`src/rtl/sdi_timing_pkg.sv`:
```
// sdi_timing_pkg
//   Shared definitions for the SDI transmit timing generator: the black-level
//   pixel used whenever the raster is not fed from the frame buffer, and the
//   source-selection state encoding.
package sdi_timing_pkg;

    localparam logic [9:0]  BLACK_Y     = 10'h040;
    localparam logic [9:0]  BLACK_C     = 10'h200;
    localparam logic [19:0] BLACK_PIXEL = {BLACK_Y, BLACK_C};

    typedef enum logic [1:0] {
        IDLE  = 2'd0,
        LIVE  = 2'd1,
        BLACK = 2'd2
    } state_t;

endpackage

```
`src/rtl/sdi_hv_counter.sv`:
```
// sdi_hv_counter
//   Raster position counter. h_cnt runs 0..H_TOTAL-1, v_cnt advances on each
//   h wrap and runs 0..V_TOTAL-1.
// Ports
//   clk_sdi  in   pixel clock
//   rst      in   asynchronous reset, active-high
//   run      in   advance the raster by one pixel per clock
//   clear    in   force both counters to 0 (has priority over run)
//   h_cnt    out  horizontal position
//   v_cnt    out  vertical position
//   fb       out  last pixel of the frame while running (frame boundary)
module sdi_hv_counter #(
    parameter int unsigned H_TOTAL = 2200,
    parameter int unsigned V_TOTAL = 1125,
    parameter int unsigned CNT_W   = 12
) (
    input  logic             clk_sdi,
    input  logic             rst,
    input  logic             run,
    input  logic             clear,
    output logic [CNT_W-1:0] h_cnt,
    output logic [CNT_W-1:0] v_cnt,
    output logic             fb
);

    localparam logic [CNT_W-1:0] H_LAST = CNT_W'(H_TOTAL - 1);
    localparam logic [CNT_W-1:0] V_LAST = CNT_W'(V_TOTAL - 1);

    logic h_last;
    logic v_last;

    assign h_last = (h_cnt == H_LAST);
    assign v_last = (v_cnt == V_LAST);
    assign fb     = run & h_last & v_last;

    always_ff @(posedge clk_sdi or posedge rst) begin
        if (rst) begin
            h_cnt <= '0;
            v_cnt <= '0;
        end else if (clear) begin
            h_cnt <= '0;
            v_cnt <= '0;
        end else if (run) begin
            if (h_last) begin
                h_cnt <= '0;
                v_cnt <= v_last ? '0 : v_cnt + 1'b1;
            end else begin
                h_cnt <= h_cnt + 1'b1;
            end
        end
    end

endmodule

```
`src/rtl/sdi_tx_timing_gen.sv`:
```
// sdi_tx_timing_gen
//   Master raster timing generator for the SDI transmit path. Produces
//   blanking/active/sof timing, fetches active pixels from the frame buffer
//   while the input is good, and substitutes a black raster on video loss.
//   Source changes only take effect on frame boundaries.
// Ports
//   clk_sdi         in   pixel clock
//   rst             in   asynchronous reset, active-high
//   enable          in   run request, acted on in IDLE and at frame boundary
//   vid_in_loss_n   in   0 = input video lost
//   vid_rd_req      out  frame-buffer read strobe, one per active LIVE pixel
//   vid_rd_data     in   {Y,C} read data, valid one clock after vid_rd_req
//   vid_out_data    out  {Y,C} output pixel
//   vid_out_hblank  out  horizontal blanking
//   vid_out_vblank  out  vertical blanking
//   vid_out_active  out  active picture while running
//   vid_out_sof     out  one-clock pulse on pixel (0,0)
//   vid_out_h_cnt   out  horizontal position of the output pixel
//   vid_out_v_cnt   out  vertical position of the output pixel
//   src_black       out  output raster is generated black
module sdi_tx_timing_gen
    import sdi_timing_pkg::*;
#(
    parameter int unsigned H_ACTIVE       = 1920,
    parameter int unsigned H_TOTAL        = 2200,
    parameter int unsigned V_ACTIVE       = 1080,
    parameter int unsigned V_TOTAL        = 1125,
    parameter int unsigned CNT_W          = 12,
    parameter int unsigned RECOVER_FRAMES = 2
) (
    input  logic             clk_sdi,
    input  logic             rst,
    input  logic             enable,
    input  logic             vid_in_loss_n,
    output logic             vid_rd_req,
    input  logic [19:0]      vid_rd_data,
    output logic [19:0]      vid_out_data,
    output logic             vid_out_hblank,
    output logic             vid_out_vblank,
    output logic             vid_out_active,
    output logic             vid_out_sof,
    output logic [CNT_W-1:0] vid_out_h_cnt,
    output logic [CNT_W-1:0] vid_out_v_cnt,
    output logic             src_black
);

    localparam int unsigned      REC_W       = $clog2(RECOVER_FRAMES + 1);
    localparam logic [REC_W-1:0] REC_LAST    = REC_W'(RECOVER_FRAMES - 1);
    localparam logic [CNT_W-1:0] H_ACT       = CNT_W'(H_ACTIVE);
    localparam logic [CNT_W-1:0] V_ACT       = CNT_W'(V_ACTIVE);
    localparam bit               START_BLACK = (RECOVER_FRAMES > 1);

    state_t           state_q, state_d;
    logic [REC_W-1:0] rec_q, rec_d;
    logic             loss_q, loss_d;
    logic             loss_now;

    logic [CNT_W-1:0] h_cnt, v_cnt;
    logic             fb;
    logic             running;
    logic             hblank0, vblank0, active0, sof0;
    logic             req_q;

    assign running = (state_q != IDLE);

    sdi_hv_counter #(
        .H_TOTAL (H_TOTAL),
        .V_TOTAL (V_TOTAL),
        .CNT_W   (CNT_W)
    ) u_hv (
        .clk_sdi (clk_sdi),
        .rst     (rst),
        .run     (running),
        .clear   (~running),
        .h_cnt   (h_cnt),
        .v_cnt   (v_cnt),
        .fb      (fb)
    );

    // Stage 0: raster decode. IDLE presents the reset-value timing.
    assign hblank0    = ~running | (h_cnt >= H_ACT);
    assign vblank0    = ~running | (v_cnt >= V_ACT);
    assign active0    = ~hblank0 & ~vblank0;
    assign sof0       = running & (h_cnt == '0) & (v_cnt == '0);
    assign vid_rd_req = (state_q == LIVE) & active0;

    // A loss seen at any point in the frame counts at the boundary.
    assign loss_now = loss_q | ~vid_in_loss_n;

    always_ff @(posedge clk_sdi or posedge rst) begin
        if (rst) begin
            state_q <= IDLE;
            rec_q   <= '0;
            loss_q  <= 1'b0;
        end else begin
            state_q <= state_d;
            rec_q   <= rec_d;
            loss_q  <= loss_d;
        end
    end

    always_comb begin
        state_d = state_q;
        rec_d   = rec_q;
        loss_d  = loss_q;
        unique case (state_q)
            IDLE: begin
                loss_d = 1'b0;
                rec_d  = '0;
                if (enable)
                    state_d = (~vid_in_loss_n | START_BLACK) ? BLACK : LIVE;
            end
            LIVE: begin
                if (fb) begin
                    loss_d = 1'b0;
                    rec_d  = '0;
                    if (!enable)
                        state_d = IDLE;
                    else if (loss_now)
                        state_d = BLACK;
                end else begin
                    loss_d = loss_now;
                end
            end
            BLACK: begin
                if (fb) begin
                    loss_d = 1'b0;
                    if (!enable) begin
                        state_d = IDLE;
                        rec_d   = '0;
                    end else if (loss_now) begin
                        rec_d = '0;
                    end else if (rec_q >= REC_LAST) begin
                        state_d = LIVE;
                        rec_d   = '0;
                    end else begin
                        rec_d = rec_q + 1'b1;
                    end
                end else begin
                    loss_d = loss_now;
                end
            end
            default: begin
                state_d = IDLE;
                rec_d   = '0;
                loss_d  = 1'b0;
            end
        endcase
    end

    // Stage 1: timing registered one clock behind the counters.
    always_ff @(posedge clk_sdi or posedge rst) begin
        if (rst) begin
            vid_out_hblank <= 1'b1;
            vid_out_vblank <= 1'b1;
            vid_out_active <= 1'b0;
            vid_out_sof    <= 1'b0;
            vid_out_h_cnt  <= '0;
            vid_out_v_cnt  <= '0;
            src_black      <= 1'b1;
            req_q          <= 1'b0;
        end else begin
            vid_out_hblank <= hblank0;
            vid_out_vblank <= vblank0;
            vid_out_active <= active0;
            vid_out_sof    <= sof0;
            vid_out_h_cnt  <= h_cnt;
            vid_out_v_cnt  <= v_cnt;
            src_black      <= (state_q != LIVE);
            req_q          <= vid_rd_req;
        end
    end

    // Read data arrives in the same cycle the pixel is presented at stage 1,
    // so the select is registered and the data path is a direct mux.
    assign vid_out_data = req_q ? vid_rd_data : BLACK_PIXEL;

endmodule

```
`config.mk`:
```
export PLATFORM = ihp-sg13g2
export DESIGN_NAME = sdi_tx_timing_gen
export DESIGN_NICKNAME = d
export VERILOG_FILES = /design/src/rtl/sdi_timing_pkg.sv /design/src/rtl/sdi_hv_counter.sv /design/src/rtl/sdi_tx_timing_gen.sv
export SDC_FILE = /design/constraint.sdc
export NUM_CORES = 1
export LEC_CHECK = 0
export BUFFER_PORTS_ARGS = -buffer_cell sg13g2_buf_2
export CAP_MARGIN = 20
export CELL_PAD_IN_SITES_DETAIL_PLACEMENT = 1
export CELL_PAD_IN_SITES_GLOBAL_PLACEMENT = 1
export CORE_ASPECT_RATIO = 1.4
export CORE_MARGIN = 22
export CORE_UTILIZATION = 40
export DETAILED_ROUTE_END_ITERATION = 12
export PLACE_DENSITY_LB_ADDON = 0.1
export SYNTH_ARGS = -nofsm -noshare
export SYNTH_HDL_FRONTEND = slang
export SYNTH_SLANG_ARGS = --single-unit
```
`constraint.sdc`:
```
create_clock -name clk_sdi -period 1.7 [get_ports clk_sdi]
set_clock_uncertainty 0.15 [all_clocks]
set_input_delay 0.085 -clock clk_sdi [delete_from_list [all_inputs] [get_ports clk_sdi]]
set_output_delay 0.085 -clock clk_sdi [all_outputs]
set_load 0.01 [all_outputs]
```
==> impl_metrics.ini, run 1 <==
[run_status]
status = finished, violations left
violations = fanout limit

[worst_setup_path]
crit_slowest_cell = dfrbpq_1
rrSetupSlack_ps = 290
arrival_ps = 1290
required_ps = 1460
crit_type = flip-flop to output port
cp-end-kind = output port
startpoint_type = flip-flop
cp_cell_sequence = nor4_2 -> a21oi_1 -> nor2_1 -> and3_1 -> buf_2
crit_path_max_incr_delay_ps = 240
cp_max_fo = 8

[timing]
rsz0062_at_grt = no
fin_crit_ps = 1520
tns_ps = 0
worst_pin_slew_ps = 241
finalHoldViolCount = 0
drv_fanout = 1
setup_viol_count_final = 0
max-slew-margin-rel_pct = 90.4
max_freq_mhz = 657
fin_crit_sh_pct = 89.6
final-max-slew-violation-count = 0
fin_ws_ps = 177
fin_hold_ws_ps = 98.1

[clocking]
root_buffer = buf_4
cts_made_buffers = 17
clk_pin_slew_ps = 30
h-tree-depth = 4
cts_setup_buffers = 0
clockBufferDepth = 2
clk_latency_ps = 330
clock-sinks = 58
cts_tree = built

[logic_synthesis]
syn_nets = 256
synth_ff_type = dfrbpq_1
yosysUniqueCellTypes = 30
ys_ff_latch = 58
yosysTopAreaCell = dfrbpq_1
synth_top_area_share_pct = 62.0
seq_area_frac_synth_pct = 62.0
synth_area_leaders = dfrbpq_1 (62%), and2_1 (4.4%), nor2_1 (3.2%)
synth_warnings = 1
synth_area_um2 = 4580
avgSynthCellArea_um2 = 19.7
postSynthCellCount = 232

[floorplan]
die-area_um2 = 22900
io_pins = 74
rows = 33
start_util_pct = 40.7
core_um2 = 11300
die_h_um = 171
taps = 0
die_w_um = 134

[global_routing]
grt_usage_pct = 6.04
grt_max_degree = 17
antenna_found_initial = 0
grt_use_metal2_pct = 16.7
use_metal3_pct = 8.46
grt_pass1_wl_um = 14700
grt.overflow.total = 0
grt_busiest_layer = Metal2
grt_pass1_vias = 2158
use_metal4_pct = 0

[drt]
dr.pass1.iters = 4
totalWireLength_um = 9580
wl_metal3_um = 3700
routed-wl-metal4_um = 95
vias = 2031
drc = 0
drt_iter0_markers = 32
wl_metal2_um = 5780
wl_per_cell_um = 27.7
vias_per_cell = 5.87
antenna_left = 0

[pwr]
ir_drop_mv = 4.94
power-per-cell-area_nw_per_um2 = 595
leakage_nw = 339
power_mw = 3.47

[placement]
dp.cells = 319
hpwlAfterDp_um = 7640
portBuffers = 73
pre_cts_ws_ps = 286
gp_congestion = 0.527

[worst_hold_path]
hold_class = flip-flop to flip-flop

[run]
maxCapViolations = 0

[layout]
layout.cells.non_filler = 346
syn2layout_area_growth_pct = 27.2
final_cell_mix = buf_2 (75), dfrbpq_1 (58), and2_1 (22)
n_antenna_cell = 0
nNetsFinal = 366
layout-drive-gt1-share_pct = 28.9
final_common_cell = buf_2
-- per-layer routing --
metal   part of all wire, %  vias to the layer above
Metal3                   39                       25
Metal2                   60                      929
Metal4                 0.99                        0
Metal1                    -                     1077
Metal5                    0                        -
-- synth_stat cells, drive strengths merged (7+ instances only) --
cell / instances
nand2: 11
xor2: 8
nor2: 22
buf: 8
dfrbpq: 58
o21ai: 8
nor3: 9
nand3: 11
nand4: 7
inv: 11
and2: 22
a21oi: 9
-- sequential cells by signal, indices dropped and copies added (netlist names) --
| register | cells |
|---|---|
| loss_q | 1 |
| rec_q | 1 |
| req_q | 1 |
| src_black | 1 |
| state_q | 2 |
| u_hv.h_cnt | 12 |
| u_hv.v_cnt | 12 |
| vid_out_active | 1 |
| vid_out_h_cnt | 12 |
| vid_out_hblank | 1 |
| vid_out_sof | 1 |
| vid_out_v_cnt | 12 |
| vid_out_vblank | 1 |
-- repair_timing --
action                                  CTS  global route
gates resized for setup                   0             1
hold endpoints to repair                  8             0
endpoints found under the setup margin    0             1
hold buffers                              4             0
-- power breakdown --
| group | switching (mW) | total [mW] | internal [mW] |
|---|---|---|---|
| clock | 0.379 | 1.10 | 0.717 |
| sequential | 0.0828 | 2.12 | 2.04 |
| combinational | 0.119 | 0.249 | 0.130 |
-- metrics by stage --
step           utilization (%)  cell area [um2]
6_report                  51.8             5830
5_1_grt                   51.8             5830
4_1_cts                   51.7             5820
3_5_place_dp              47.3             5330
3_3_place_gp              47.3             5330
2_1_floorplan                -             4580
-- worst max-delay path: cells and delay by family (launching register included) --
kind,cells,cell delay (ps)
buf+inv,1,100
flops,1,240
simple gates,3,460
compound gates,1,150
-- cell families (layout without fill, tap and decap cells) --
group	Yosys count	count (layout)	share of synthesized area (%)
muxes	4	4	1.58
and+or+nand+nor	119	119	25.4
buffers and inverters	19	133	3.09
DFF	58	58	62.0
xor gates and xnor gates	10	10	3.17
AOI/OAI and AO/OA	22	22	4.71
-- area by class of cell --
cell class / count / area, um2
Multi-Input combinational cell: 155 / 1610
Timing Repair Buffer: 99 / 891
Sequential cell: 58 / 2840
Clock buffer: 17 / 392
Fill cell: 759 / 5430
Inverter: 11 / 59.9
Clock inverter: 6 / 32.7
-- worst paths after layout --
path                                                start                     endpoint  cells after the start
worst max-delay path            u_hv.v_cnt[6]$_DFFE_PP0P_                   vid_rd_req                      5
worst min-delay path             u_hv.h_cnt[10]$_DFF_PP0_  vid_out_h_cnt[10]$_DFF_PP0_                      0
max in group asynchronous                             rst     vid_out_vblank$_DFF_PP1_                      5
worst min register to register   u_hv.h_cnt[10]$_DFF_PP0_  vid_out_h_cnt[10]$_DFF_PP0_                      0
min in group asynchronous                             rst   vid_out_v_cnt[4]$_DFF_PP0_                      3
worst max register to register    u_hv.h_cnt[0]$_DFF_PP0_   u_hv.v_cnt[11]$_DFFE_PP0P_                      5
(Power assumes the default switching activity.)
==> run 2: changes to the inputs <==
Settings changed: CORE_UTILIZATION 40 to 38.
Clock period 1.7 ns to 1.4 ns, I/O delays scaled along.
==> impl_metrics.ini, run 2 (synthesis results as in run 1) <==
[clocking]
clockBufferDepth = 2
h-tree-depth = 4
root_buffer = buf_4
clock-sinks = 58
cts_tree = built
clk_latency_ps = 330
clk_pin_slew_ps = 30
cts_made_buffers = 17

[pwr]
ir_drop_mv = 5.22
internal_power_mw = 3.53
swShare_pct = 17.3
seqPwrFrac_pct = 59.3
power_mw = 4.27
power-per-cell-area_nw_per_um2 = 693
pwr-share-clk_pct = 31.6
p_comb_share_pct = 9.1
leakage_nw = 364
power.switching_mw = 0.737

[timing]
worst_pin_slew_ps = 225
max-slew-margin-rel_pct = 91.0
rsz0062_at_grt = yes
fin_crit_ps = 1380
final-max-slew-violation-count = 0
max_freq_mhz = 722
fin_ws_ps = 15.3
setup_viol_count_final = 0
fin_crit_sh_pct = 98.9
tns_ps = 0
drv_fanout = 1
finalHoldViolCount = 0
fin_hold_ws_ps = 95.6

[drt]
vias = 2149
dr.pass1.iters = 4
drc = 0
antenna_left = 0
drt_iter0_markers = 67
wl_per_cell_um = 27.7
vias_per_cell = 5.61
totalWireLength_um = 10600

[layout]
final_common_cell = buf_2
syn2layout_area_growth_pct = 34.3
n_antenna_cell = 0
final_cell_mix = buf_2 (80), dfrbpq_1 (53), buf_1 (50)
layout.cells.non_filler = 383
layout-drive-gt1-share_pct = 30.3
utilization_pct = 51.7
final_cell_area_um2 = 6150
nFillCells = 801
nNetsFinal = 403

[placement]
dp.cells = 347
gp_congestion = 0.527
dpl_cell_area_um2 = 5550
pre_cts_ws_ps = 111
hpwlAfterDp_um = 8220
portBuffers = 73

[worst_setup_path]
crit_slowest_cell = nor4_2
cp_cell_sequence = nor4_2 -> a21oi_2 -> nor2_2 -> and3_1 -> buf_2
rrSetupSlack_ps = 50
required_ps = 1180
rr_endpoint = vid_out_sof$_DFF_PP0_
startpoint_type = flip-flop
crit_path_max_incr_delay_ps = 210
r2r_start = u_hv.v_cnt[8]$_DFFE_PP0P_
crit_type = flip-flop to output port
cp-end-kind = output port
cp_max_fo = 6
reg2reg_depth = 8
arrival_ps = 1160

[worst_hold_path]
hold_end = vid_out_v_cnt[8]$_DFF_PP0_
min_from = u_hv.v_cnt[8]$_DFFE_PP0P_
hold_class = flip-flop to flip-flop
hold_path_depth = 0

[run]
maxCapViolations = 0

[floorplan]
die_h_um = 174
core_um2 = 11900
io_pins = 74
die_w_um = 137
taps = 0
die-area_um2 = 23800
start_util_pct = 38.5
rows = 34

[global_routing]
grt_max_degree = 17
grt_usage_pct = 6.42
antenna_found_initial = 0
grt.overflow.total = 0
grt_pass1_vias = 2265
grt_pass1_wl_um = 16500

[run_status]
violations = fanout limit
status = finished, violations left
[run 2: cell count changes in the layout (fill, tap and decap cells not counted), moves of 5 or more]
cell      before  now
dfrbpq_1      58   53
buf_1         20   50
buf_2         75   80
dfrbpq_2       0    5
[run 2: routing by layer]
layer   GRT usage (%)  vias to the layer above  wire, um
Metal1              -                     1154         -
Metal2           18.8                      977      6760
Metal3           8.31                       18      3790
Metal4              0                        0        58
Metal5              0                        -         0
[run 2: layout make-up]
type / count / area, um2 / share of cell area [%]
clock buffer: 17 / 392 / 6.37
clock inverter: 6 / 32.7 / 0.531
inverter: 11 / 61.7 / 1.00
multi-input combinational: 155 / 1630 / 26.4
sequential: 58 / 2850 / 46.3
timing repair buffer: 136 / 1190 / 19.4
[run 2: worst max-delay path by stage]
stage	to	from	slack (ps)	cells past startpoint
floorplan	u_hv.v_cnt[5]$_DFFE_PP0P_	u_hv.h_cnt[0]$_DFF_PP0_	170	5
global placement	u_hv.v_cnt[8]$_DFFE_PP0P_	u_hv.v_cnt[5]$_DFFE_PP0P_	160	5
detailed placement	u_hv.v_cnt[6]$_DFFE_PP0P_	u_hv.h_cnt[5]$_DFF_PP0_	110	6
CTS	vid_rd_req	u_hv.v_cnt[6]$_DFFE_PP0P_	1	5
global route	vid_rd_req	u_hv.v_cnt[8]$_DFFE_PP0P_	-60	5
finish	vid_rd_req	u_hv.v_cnt[8]$_DFFE_PP0P_	20	5
[run 2: critical path: cells and delay by family, from the launching register on]
kind | cells | cell delay, ps
buffers and inverters | 1 | 90
AO/OA/AOI/OAI | 1 | 130
AND/OR/NAND/NOR | 3 | 410
flip-flops | 1 | 200
[run 2: what timing repair did]
| action | 4_1_cts | 5_1_grt |
|---|---|---|
| setup endpoints to repair | 1 | 4 |
| hold buffers | 4 | 0 |
| pin swaps | 3 | 5 |
| gates resized for setup | 6 | 8 |
| setup buffers | 7 | 4 |
| hold endpoints to repair | 11 | 0 |
[run 2: power groups by stage]
stage	sequential [mW]	clock (mW)	combinational, mW
detailed placement	2.55	0	0.388
floorplan	2.59	0	0.153
CTS	2.53	1.38	0.399
global route	2.54	1.46	0.434
global placement	2.55	0	0.388
finish	2.53	1.35	0.389
==> run 3: changes to the inputs <==
Settings changed: CORE_UTILIZATION 38 to 39, CTS_BUF_LIST set to sg13g2_buf_8, PLACE_DENSITY set to 0.85, PLACE_DENSITY_LB_ADDON 0.1 to unset.
==> impl_metrics.ini, run 3 (synthesis results as in run 1) <==
[worst_setup_path]
cp-end-kind = flip-flop
arrival_ps = 1280
cp_cell_sequence = nor4_2 -> and4_2 -> buf_2 -> buf_2 -> nand3b_1 -> a21oi_1
crit_slowest_cell = and4_2
required_ps = 1350
crit_top_cell = buf_2
r2r_start = u_hv.h_cnt[3]$_DFF_PP0_
startpoint_type = flip-flop
cp_max_fo = 6
crit_type = flip-flop to flip-flop
rrSetupSlack_ps = 70
crit_path_max_incr_delay_ps = 280
crit_start = u_hv.h_cnt[3]$_DFF_PP0_

[layout]
nFillCells = 760
syn2layout_area_growth_pct = 30.3
n_antenna_cell = 0
final_cell_mix = buf_2 (81), dfrbpq_1 (55), buf_1 (34)
nNetsFinal = 384
layout-drive-gt1-share_pct = 30.5
final_common_cell = buf_2
utilization_pct = 52.5

[global_routing]
grt_max_degree = 17
antenna_found_initial = 0
grt_pass1_wl_um = 14800
grt_pass1_vias = 2127
grt.overflow.total = 0
grt_usage_pct = 6.00

[run_status]
violations = fanout limit
status = finished, violations left

[run]
maxCapViolations = 0

[drt]
totalWireLength_um = 9770
vias = 2073
vias_per_cell = 5.70
dr.pass1.iters = 4
drc = 0
antenna_left = 0
wl_per_cell_um = 26.8
drt_iter0_markers = 117

[clocking]
root_buffer = buf_8
clk_pin_slew_ps = 30
cts_made_buffers = 17
h-tree-depth = 4
clk_latency_ps = 220
cts_tree = built
clock-sinks = 58
clockBufferDepth = 2

[worst_hold_path]
min_from = vid_in_loss_n
hold_class = primary input to flip-flop

[timing]
fin_crit_sh_pct = 95.0
worst_pin_slew_ps = 224
finalHoldViolCount = 0
max-slew-margin-rel_pct = 91.1
setup_viol_count_final = 0
drv_fanout = 1
final-max-slew-violation-count = 0
max_freq_mhz = 752
fin_crit_ps = 1330

[placement]
hpwlAfterDp_um = 7700
gp_congestion = 0.561
portBuffers = 73

[floorplan]
die_w_um = 136
start_util_pct = 40.3
rows = 33
die_h_um = 172
core_um2 = 11400
taps = 0
io_pins = 74
die-area_um2 = 23400

[pwr]
power_mw = 4.27
leakage_nw = 338
power-per-cell-area_nw_per_um2 = 715
ir_drop_mv = 5.20
## run 3: cell count changes in the layout (fill, tap and decap cells not counted), sizes merged
cell         previous run  this run
buf                   149       132
dlygate4sd3             4         2
## run 3: timing repair
item                                    4_1_cts  5_1_grt
endpoints found under the hold margin         7        0
pin swaps                                     1        2
resized for setup                             2        7
hold buffers                                  2        0
setup buffers                                 2        2
endpoints found under the setup margin        2       14
cloned                                        0        0
## run 3: path summary, 6_finish.rpt
kind	endpoint	cells after the start
max	u_hv.v_cnt[3]$_DFFE_PP0P_	6
min	loss_q$_DFF_PP0_	3
max reg2reg	u_hv.v_cnt[3]$_DFFE_PP0P_	6
min reg2reg	vid_out_h_cnt[5]$_DFF_PP0_	0
max in group asynchronous	vid_out_vblank$_DFF_PP1_	5
min in group asynchronous	vid_out_h_cnt[1]$_DFF_PP0_	3
## run 3: through the flow
step                      setup TNS, ps  instance area [um2]  cells  hold WS, ps  setup slack (ps)
after floorplan                       0                 4580    232         44.7               174
after detailed placement              0                 5450    335         90.1              33.7
after CTS                             0                 5940    362         17.2              9.25
after global routing              -6.32                 5970    364         30.0             -5.42
final                                 0                 5970    364         14.6              70.0
after global placement                0                 5450    335         82.9               140
## run 3: area by class of cell
type	instances	area, um2	share of cell area [%]
Clock buffer	17	401	6.72
Clock inverter	6	32.7	0.547
Inverter	11	61.7	1.03
Multi-Input combinational cell	155	1610	27.0
Sequential cell	58	2850	47.7
Timing Repair Buffer	117	1010	17.0
## run 3: worst max-delay path: cells and delay by family, from the launching register on
| family | cells | cell delay (ps) |
|---|---|---|
| AOI/OAI and AO/OA | 1 | 80 |
| buffers and inverters | 2 | 180 |
| DFF | 1 | 210 |
| and+or+nand+nor | 3 | 580 |
## run 3: power by group
| part | switching (mW) | total [mW] | internal, mW |
|---|---|---|---|
| Sequential | 0.0860 | 2.57 | 2.48 |
| Clock | 0.458 | 1.35 | 0.892 |
| Combinational | 0.177 | 0.350 | 0.172 |
## run 3: routing by layer
metal   part of all wire [%]  global-route usage [%]  wire length (um)
Metal3                    39                    7.92              3850
Metal2                    58                    17.3              5680
Metal4                   2.5                       0               244
Metal5                     0                       0                 0
